<file path="src/rtl/spi_pkg.sv">
// -----------------------------------------------------------------------------
// spi_pkg
// Shared definitions for the SPI slave: FSM state encoding, SPI mode
// constants ({polarity, phase}) and the byte width. Also provides a helper
// that tells whether a given mode samples MOSI on the rising spi_clk edge.
// -----------------------------------------------------------------------------
package spi_pkg;

   localparam int SPI_BYTE_W = 8;

   typedef enum logic [1:0] {
      SPI_IDLE  = 2'd0,
      SPI_LOAD  = 2'd1,
      SPI_SHIFT = 2'd2
   } spi_state_t;

   // Mode constants, encoded as {polarity, phase}
   localparam logic [1:0] MODE0 = 2'b00;
   localparam logic [1:0] MODE1 = 2'b01;
   localparam logic [1:0] MODE2 = 2'b10;
   localparam logic [1:0] MODE3 = 2'b11;

   // Modes 0 and 3 sample on the rising edge, modes 1 and 2 on the falling
   // edge; the shift edge is always the opposite transition.
   function automatic logic sample_on_rise(input logic [1:0] mode);
      return (mode == MODE0) || (mode == MODE3);
   endfunction

endpackage

</file>
<file path="src/rtl/spi_sync_edge.sv">
// -----------------------------------------------------------------------------
// spi_sync_edge
// Synchronises one asynchronous input into the clk domain through a
// SYNC_STAGES-deep flop chain and detects edges by comparing the synchronised
// level with a one-cycle-delayed copy.
//
// Parameters:
//   SYNC_STAGES  synchroniser depth (2..3)
//   RESET_VALUE  value the chain and delayed copy take during reset
// Ports:
//   clk      in   system clock
//   reset_n  in   asynchronous active-low reset
//   din      in   asynchronous input
//   level    out  synchronised level
//   rise     out  one-cycle pulse on a synchronised 0->1 transition
//   fall     out  one-cycle pulse on a synchronised 1->0 transition
// -----------------------------------------------------------------------------
module spi_sync_edge
   import spi_pkg::*;
#(
   parameter int   SYNC_STAGES = 2,
   parameter logic RESET_VALUE = 1'b0
) (
   input  logic clk,
   input  logic reset_n,
   input  logic din,
   output logic level,
   output logic rise,
   output logic fall
);

   logic [SYNC_STAGES-1:0] sync_q;
   logic                   prev_q;

   // NOTE: non-blocking assignments so each stage captures its neighbour's
   // pre-edge value; blocking here would collapse the chain into one flop.
   always_ff @(posedge clk or negedge reset_n) begin
      if (!reset_n) begin
         sync_q <= {SYNC_STAGES{RESET_VALUE}};
         prev_q <= RESET_VALUE;
      end else begin
         sync_q <= {sync_q[SYNC_STAGES-2:0], din};
         prev_q <= sync_q[SYNC_STAGES-1];
      end
   end

   assign level = sync_q[SYNC_STAGES-1];
   assign rise  = level & ~prev_q;
   assign fall  = ~level & prev_q;

endmodule

</file>
<file path="src/rtl/spi_slave.sv">
// -----------------------------------------------------------------------------
// spi_slave
// SPI slave for all four polarity/phase modes. spi_clk, cs and mosi are
// synchronised into the clk domain; MSB-first bytes are assembled onto
// rx_data/rx_valid and, when the transmit path is compiled in, tx_data is
// serialised MSB-first onto miso. Multi-byte frames run within one cs low.
//
// Build option:
//   SPI_SLAVE_MISO_EN  defined   -> TX shifter, tx_load and miso drive present
//                      undefined -> receive-only: miso=1, tx_load=0
//
// Ports:
//   clk        in   system clock
//   reset_n    in   asynchronous active-low reset
//   polarity   in   spi_clk idle level (static while cs low)
//   phase      in   0: sample on leading edge, 1: sample on trailing edge
//   spi_clk    in   SPI clock from master (asynchronous)
//   cs         in   chip select, active low
//   mosi       in   serial data from master
//   miso       out  serial data to master
//   rx_data    out  last complete received byte
//   rx_valid   out  one-cycle pulse when rx_data updates
//   tx_data    in   byte to transmit, captured at each load point
//   tx_load    out  one-cycle pulse when tx_data has been captured
//   busy       out  high while a transfer is in progress (SHIFT state)
//   bit_count  out  bits received so far in the current byte
// -----------------------------------------------------------------------------
module spi_slave
   import spi_pkg::*;
#(
   parameter int SYNC_STAGES = 2
) (
   input  logic                  clk,
   input  logic                  reset_n,
   input  logic                  polarity,
   input  logic                  phase,
   input  logic                  spi_clk,
   input  logic                  cs,
   input  logic                  mosi,
   output logic                  miso,
   output logic [SPI_BYTE_W-1:0] rx_data,
   output logic                  rx_valid,
   input  logic [SPI_BYTE_W-1:0] tx_data,
   output logic                  tx_load,
   output logic                  busy,
   output logic [2:0]            bit_count
);

   logic sclk_level, sclk_rise, sclk_fall;
   logic cs_level, cs_rise, cs_fall;
   logic mosi_level, mosi_rise, mosi_fall;

   spi_sync_edge #(.SYNC_STAGES(SYNC_STAGES), .RESET_VALUE(1'b0)) u_sync_sclk (
      .clk     (clk),
      .reset_n (reset_n),
      .din     (spi_clk),
      .level   (sclk_level),
      .rise    (sclk_rise),
      .fall    (sclk_fall)
   );

   // cs resets high so leaving reset never looks like a chip-select fall
   spi_sync_edge #(.SYNC_STAGES(SYNC_STAGES), .RESET_VALUE(1'b1)) u_sync_cs (
      .clk     (clk),
      .reset_n (reset_n),
      .din     (cs),
      .level   (cs_level),
      .rise    (cs_rise),
      .fall    (cs_fall)
   );

   spi_sync_edge #(.SYNC_STAGES(SYNC_STAGES), .RESET_VALUE(1'b0)) u_sync_mosi (
      .clk     (clk),
      .reset_n (reset_n),
      .din     (mosi),
      .level   (mosi_level),
      .rise    (mosi_rise),
      .fall    (mosi_fall)
   );

   // Map the mode onto physical spi_clk transitions
   logic sample_edge, shift_edge;

   // NOTE: every output gets a default first, so no path leaves a value
   // unassigned and no latch is inferred.
   always_comb begin
      sample_edge = 1'b0;
      shift_edge  = 1'b0;
      if (sample_on_rise({polarity, phase})) begin
         sample_edge = sclk_rise;
         shift_edge  = sclk_fall;
      end else begin
         sample_edge = sclk_fall;
         shift_edge  = sclk_rise;
      end
   end

   spi_state_t            state;
   logic [SPI_BYTE_W-1:0] rx_shift;

`ifdef SPI_SLAVE_MISO_EN
   logic [SPI_BYTE_W-1:0] tx_shift;
   // Set when a fresh byte sits in tx_shift and the next shift edge must
   // present its MSB rather than advance the shifter.
   logic                  first_shift;
`endif

   always_ff @(posedge clk or negedge reset_n) begin
      if (!reset_n) begin
         state     <= SPI_IDLE;
         rx_shift  <= '0;
         rx_data   <= '0;
         rx_valid  <= 1'b0;
         bit_count <= '0;
         busy      <= 1'b0;
`ifdef SPI_SLAVE_MISO_EN
         tx_shift    <= '0;
         first_shift <= 1'b0;
         miso        <= 1'b1;
         tx_load     <= 1'b0;
`endif
      end else begin
         rx_valid <= 1'b0;
`ifdef SPI_SLAVE_MISO_EN
         tx_load  <= 1'b0;
`endif
         // A cs rise ends the frame from any state and wins over a
         // coincident sample edge, discarding any partial byte.
         if (cs_rise) begin
            state     <= SPI_IDLE;
            bit_count <= '0;
            rx_shift  <= '0;
            busy      <= 1'b0;
`ifdef SPI_SLAVE_MISO_EN
            miso        <= 1'b1;
            first_shift <= 1'b0;
`endif
         end else begin
            case (state)
               SPI_IDLE: begin
                  bit_count <= '0;
                  busy      <= 1'b0;
                  if (cs_fall) state <= SPI_LOAD;
               end

               SPI_LOAD: begin
                  state <= SPI_SHIFT;
                  busy  <= 1'b1;
`ifdef SPI_SLAVE_MISO_EN
                  tx_shift    <= tx_data;
                  tx_load     <= 1'b1;
                  // phase 0: master samples before any shift edge, so the
                  // MSB must be on miso already.
                  first_shift <= phase;
                  if (!phase) miso <= tx_data[SPI_BYTE_W-1];
`endif
               end

               SPI_SHIFT: begin
                  if (sample_edge) begin
                     rx_shift  <= {rx_shift[SPI_BYTE_W-2:0], mosi_level};
                     bit_count <= bit_count + 3'd1;
                     if (bit_count == 3'd7) begin
                        rx_data  <= {rx_shift[SPI_BYTE_W-2:0], mosi_level};
                        rx_valid <= 1'b1;
`ifdef SPI_SLAVE_MISO_EN
                        tx_shift    <= tx_data;
                        tx_load     <= 1'b1;
                        first_shift <= 1'b1;
`endif
                     end
                  end
`ifdef SPI_SLAVE_MISO_EN
                  if (shift_edge) begin
                     if (first_shift) begin
                        miso        <= tx_shift[SPI_BYTE_W-1];
                        first_shift <= 1'b0;
                     end else begin
                        tx_shift <= {tx_shift[SPI_BYTE_W-2:0], 1'b0};
                        miso     <= tx_shift[SPI_BYTE_W-2];
                     end
                  end
`endif
               end

               default: begin
                  state <= SPI_IDLE;
                  busy  <= 1'b0;
               end
            endcase
         end
      end
   end

   // Synchroniser outputs this design has no use for
   logic unused_sigs;

`ifdef SPI_SLAVE_MISO_EN
   assign unused_sigs = ^{sclk_level, cs_level, mosi_rise, mosi_fall};
`else
   // Receive-only build: transmit side is constant
   assign miso        = 1'b1;
   assign tx_load     = 1'b0;
   assign unused_sigs = ^{sclk_level, cs_level, mosi_rise, mosi_fall, tx_data};
`endif

endmodule

</file>
<file path="config.mk">
export PLATFORM = asap7
export DESIGN_NAME = spi_slave
export DESIGN_NICKNAME = d
export VERILOG_FILES = /design/src/rtl/spi_pkg.sv /design/src/rtl/spi_sync_edge.sv /design/src/rtl/spi_slave.sv
export SDC_FILE = /design/constraint.sdc
export NUM_CORES = 1
export LEC_CHECK = 0
export BUFFER_PORTS_ARGS = -buffer_cell BUFx2_ASAP7_75t_R
export CAP_MARGIN = 20
export CORE_ASPECT_RATIO = 1.75
export CORE_MARGIN = 1
export CORE_UTILIZATION = 55
export CORNER = BC
export CTS_CLUSTER_SIZE = 16
export DETAILED_ROUTE_END_ITERATION = 8
export MAX_ROUTING_LAYER = M5
export PLACE_DENSITY_LB_ADDON = 0.12
export SLEW_MARGIN = 20
export SYNTH_ARGS = -nofsm -noshare
export SYNTH_HDL_FRONTEND = slang
export SYNTH_SLANG_ARGS = --single-unit
</file>
<file path="constraint.sdc">
# times in ps, capacitances in fF
create_clock -name clk -period 230 [get_ports clk]
set_input_delay 23 -clock clk [delete_from_list [all_inputs] [get_ports clk]]
set_output_delay 23 -clock clk [all_outputs]
set_load 2 [all_outputs]
</file>
==> out/metrics.yaml, run 1 <==
power.density_nw_per_um2: 13180
p_switching_uw: 105.9
drive_gt1_frac: 0.3315
slew_headroom: 0.7044
clk_path_buf_depth: 2
synth_simple_gate_area_frac: 0.1293
grt_pass1_vias: 1245
placed_area_um2: 23.55
synth-xor-area-share: 0.008869
drc: 0
max_cap_viol_count: 0
seq_power_share: 0.494
clkPwrFrac: 0.312
startpoint: "state[1]"
hold_buffers: 6
ys_ff_latch: 30
grt_pass1_wl_um: 520
cts_setup_buffers: 0
syn2layout_area_growth_pct: 24.17
r2r_start: "state[1]"
die_w_um: 6.527
numPortBuffers: 19
htreeDepth: 2
wl_per_cell_um: 1.231
post-route-min-period_ps: 201.5
setup_viol: 0
top_usage_layer: "M3"
grt_use_m4: 0.02495
cts_num_sinks: 30
synth_compound_area_frac: 0.1781
vias: 1179
dp_hpwl_um: 226.4
cp.required_ps: 253
finClkSkew_ps: 2.347
cts_buffers: 5
cts-resized-gates: 0
yosys_warnings: 1
place_congestion: 0.5519
use_m3: 0.1380
routed_wl_um: 298
synth_fa_ha_area_frac: 0
p_leak_uw: 0.01083
grt_max_degree: 31
synth_cell_types: 25
combPwrFrac: 0.193
path_max_fanout: 9
peakVddDrop_v: 0.003785
root_buffer: "BUFx2"
tns_ps: 0
finalHoldViolCount: 0
grt_overflow: 0
grt_use_m2: 0.1145
synth_area_um2: 19.73
row_count: 29
n_antenna_cell: 0
pin_count: 30
cp-start-kind: "register"
viasPerCell: 4.872
dieArea_um2: 64.76
ys_seq_area_frac: 0.5765
mostFrequentLayoutCell: "BUFx2"
synth_comb_area_leader: "compound AO/OA/AOI/OAI gates"
cts_tree: "done"
postRouteAntennaNets: 0
grt.total_usage: 0.08243
first_iter_violations: 17
stdcell_area_um2: 24.49
clk_pin_slew_worst_paths_ps: 19
crit_type: "register to register"
status: "finished, final reports clean"
worstHoldPathType: "input pin to asynchronous set/reset pin"
worst_ep_arrival_time_ps: 225
worst_pin_slew_ps: 94.59
insertion_delay_ps: 36
intPower_uw: 216.9
final_nets: 199
firstDrtPassIters: 2
fin_crit_sh: 0.8759
start_util: 0.5621
slew_viol_final: 0
mostFrequentLayoutCells: "BUFx2, TIEHIx1, DFFASRHQNx1, INVx1, NAND2x1"
die_h_um: 9.922
synthCells: 127
fmax_mhz: 4964
core-area_um2: 35.09
syn_area_per_cell_um2: 0.1553
p_sw_frac: 0.3280
rsz0062_at_grt: "no"
end_kind: "register"
## layout make-up
cell class | instances | area, um^2
flip-flops and latches | 30 | 11.37
fillers | 188 | 10.60
multi-input cells | 59 | 6.240
repair buffers | 27 | 1.997
well taps | 58 | 1.691
tie cells | 32 | 1.400
inverters | 29 | 1.283
clock buffers | 7 | 0.5103
## state kept, by name (all words and copies together), names as in the netlist
name                count
rx_data                 8
rx_shift                7
bit_count               3
state                   2
u_sync_cs.sync_q        2
u_sync_mosi.sync_q      2
u_sync_sclk.sync_q      2
busy                    1
rx_valid                1
u_sync_cs.prev_q        1
u_sync_sclk.prev_q      1
## final timing paths
check                      slack, ps  cells after the start                     to
hold / removal                   0.4                      1               rx_valid
min in group clk                   8                      3  u_sync_sclk.sync_q[0]
setup / recovery                  29                      5             rx_data[1]
setup reg to reg                  29                      5             rx_data[1]
hold reg to reg                   31                      1  u_sync_mosi.sync_q[1]
max in group asynchronous        187                      1       u_sync_cs.prev_q
## cell families (layout without fill, tap and decap cells)
logic type | count (synthesis) | in the layout
buffers and inverters | 36 | 63
XOR/XNOR | 1 | 1
flip-flops | 30 | 30
other | 2 | 32
AO/OA/AOI/OAI | 31 | 31
AND/OR/NAND/NOR | 27 | 27
## metrics by stage
stage / std cells / total power (uW) / hold WS, ps / utilization / setup slack (ps)
finish: 242 / 322.8 / 0.3815 / 0.6980 / 28.54
floorplan: 157 / 212.9 / -2.792 / - / 52.51
detailed placement: 229 / 223.2 / 24.12 / 0.6710 / 29.68
global placement: 229 / 221.9 / 24.09 / 0.6710 / 31.69
global route: 242 / 334.2 / 0.1083 / 0.6980 / 19.96
CTS: 242 / 324.1 / 1.060 / 0.6980 / 26.85
## layer usage
| layer | wire length, um | share of wire | up-vias |
|---|---|---|---|
| M7 | 0 | 0 | - |
| M6 | 0 | 0 | 0 |
| M5 | 13 | 0.044 | 0 |
| M4 | 20 | 0.067 | 17 |
| M3 | 165 | 0.55 | 47 |
| M2 | 99 | 0.33 | 639 |
| M1 | - | - | 476 |
## cells in the mapped netlist
library cell | n | area [um^2]
AO21x2 | 1 | 0.1021
AND2x2 | 4 | 0.3499
XNOR2x1 | 1 | 0.1750
NAND2x1 | 12 | 1.050
AOI211x1 | 1 | 0.1750
TIEHIx1 | 1 | 0.04374
OR3x1 | 1 | 0.08748
BUFx6f | 3 | 0.4374
OA31x2 | 2 | 0.4374
OR3x2 | 1 | 0.1021
OA211x2 | 10 | 1.166
AND3x1 | 3 | 0.2624
BUFx3 | 1 | 0.08748
AOI21x1 | 1 | 0.1166
AND4x1 | 2 | 0.2041
DFFASRHQNx1 | 30 | 11.37
TIELOx1 | 1 | 0.04374
BUFx2 | 3 | 0.2187
INVx2 | 1 | 0.05832
NOR2x1 | 2 | 0.1750
AO21x1 | 8 | 0.6998
OA21x2 | 8 | 0.8165
INVx1 | 28 | 1.225
NAND3x1 | 1 | 0.1604
NOR3x1 | 1 | 0.1604
## power by group through the flow
stage	logic [uW]	clock network [uW]	registers [uW]
finish	62.4	101	160
global route	66.1	108	160
CTS	62.2	102	160
detailed placement	59.6	0	164
global placement	58.8	0	163
floorplan	50.9	0	162
## critical path, cell delays in order (launching register included)
cell,delay [ps]
DFFASRHQNx1,58
INVx1,17
AND2x2,23
AND3x1,29
NAND2x1,36
OA21x2,24
Note: power is estimated with default switching activity, not from simulation.
==> run 2, diff against run 1 <==
- CORE_UTILIZATION: 55 -> 49
- RECOVER_POWER: unset -> 50
- clock period: 230 -> 165 ps (I/O delays scaled with it)
==> run 2 against run 1 <==
  * The flow now finishes with violations (setup timing)
  * Die area rose by 9.1%
  * Clock skew up 0.073 ps
  * Sequential power increased by 37%
  * Critical path type unchanged
==> out/metrics.yaml, run 2 (synthesized netlist as in run 1, its figures left out) <==
setup_ws_ps: -1.733
cp.required_ps: 188
crit_top_cell: "BUFx6f"
worstHoldPathType: "input pin to register"
n_antenna_cell: 0
peakVddDrop_v: 0.005094
clk_pin_slew_worst_paths_ps: 18
drive_gt1_frac: 0.3939
finClkSkew_ps: 2.420
slew_viol_final: 0
fill_cells: 221
die_h_um: 10.39
syn2layout_area_growth_pct: 32.59
grt_overflow: 0
rsz0062_at_grt: "yes"
viasPerCell: 4.953
failed_checks: "setup timing"
post-route-min-period_ps: 166.7
end_kind: "register"
cp-start-kind: "register"
critPathSlowestCell: "DFFASRHQNx1"
finalHoldViolCount: 0
largest_register: "rx_data"
cts_tree: "done"
critical_path.max_stage_delay_ps: 44
reg2regPathDepth: 7
power.density_nw_per_um2: 17650
crit_type: "register to register"
tns_ps: -7.288
cts_buffers: 5
pin_count: 30
grt.total_usage: 0.07573
htreeDepth: 2
path_max_fanout: 5
cp_cell_sequence: "INVx2 -> OR3x2 -> AOI211x1 -> BUFx6f -> BUFx6f -> AO21x1 -> OA21x2"
dieArea_um2: 70.63
p_total_uw: 461.7
fin_crit_sh: 1.011
insertion_delay_ps: 36
fmax_mhz: 5998
firstDrtPassIters: 2
first_iter_violations: 15
grt_pass1_vias: 1261
row_count: 30
max_cap_viol_count: 0
worst_ep_arrival_time_ps: 189
core-area_um2: 38.49
final_nets: 213
dp_hpwl_um: 233.8
numPortBuffers: 19
drc: 0
stdcell_area_um2: 26.16
routed_wl_um: 302
slew_headroom: 0.6984
status: "complete, but fails checks"
start_util: 0.5125
place_congestion: 0.5349
setup_viol: 7
holdPathStages: 3
placed_area_um2: 24.95
mostFrequentLayoutCell: "BUFx2"
die_w_um: 6.796
p_leak_uw: 0.01294
cts_num_sinks: 30
root_buffer: "BUFx2"
wl_per_cell_um: 1.171
postRouteAntennaNets: 0
mostFrequentLayoutCells: "BUFx2, TIEHIx1, DFFASRHQNx1, INVx1"
worst_pin_slew_ps: 96.52
grt_pass1_wl_um: 512
vias: 1278
grt_max_degree: 31
clk_path_buf_depth: 2
largest_register_ffs: 8
largestRegisters: "rx_data x8, rx_shift x7, bit_count x3"
[run 2: per-layer routing]
metal	vias up	GRT usage	wire length [um]
M7	-	-	0
M6	0	-	0
M4	13	0.02372	22
M3	53	0.1208	164
M1	504	-	-
M5	0	0.02529	11
M2	708	0.1147	104
[run 2: layout make-up]
class,count,area [um^2],area share
Inverter,29,1.298,0.04961
Clock buffer,7,0.5103,0.01951
Tap cell,60,1.750,0.06689
Sequential cell,30,11.37,0.4348
Timing Repair Buffer,41,3.470,0.1327
Tie cell,32,1.400,0.05351
Multi-Input combinational cell,59,6.357,0.2430
[run 2: path summary, 6_finish.rpt]
kind	startpoint	endpoint	slack [ps]
worst min-delay path	mosi	u_sync_mosi.sync_q[0]	2
min in group asynchronous	reset_n	rx_data[7]	5
worst min register to register	u_sync_mosi.sync_q[0]	u_sync_mosi.sync_q[1]	32
worst max-delay path	u_sync_sclk.sync_q[1]	rx_data[4]	-2
worst max register to register	u_sync_sclk.sync_q[1]	rx_data[4]	-2
max in group asynchronous	reset_n	u_sync_cs.sync_q[1]	116
[run 2: stage by stage]
stage	cells	setup WS, ps	hold WS [ps]	utilization
after global routing	258	-6.172	0.04635	0.6795
after global placement	243	0.5646	17.59	0.6481
after CTS	258	-2.090	0.4709	0.6777
after detailed placement	243	0.1100	17.62	0.6481
final	258	-1.733	1.888	0.6795
after floorplan	157	-5.664	-9.292	-
[run 2: power breakdown]
part	switching, uW	internal [uW]
logic	52.5	49.2
clock network	84.1	56.1
registers	12.8	207
[run 2: repair_timing]
action / 4_1_cts / 5_1_grt
hold buffers: 7 / 0
pin swaps: 0 / 3
endpoints found under the setup margin: 7 / 13
endpoints found under the hold margin: 30 / 0
gates cloned: 0 / 0
gates resized for setup: 1 / 2
setup buffers: 1 / 0
[run 2: critical path: cells and delay by family (launching register included)]
family          cells  cell delay (ps)
compound gates      3               42
buf+inv             3               40
simple gates        1               26
flops               1               44
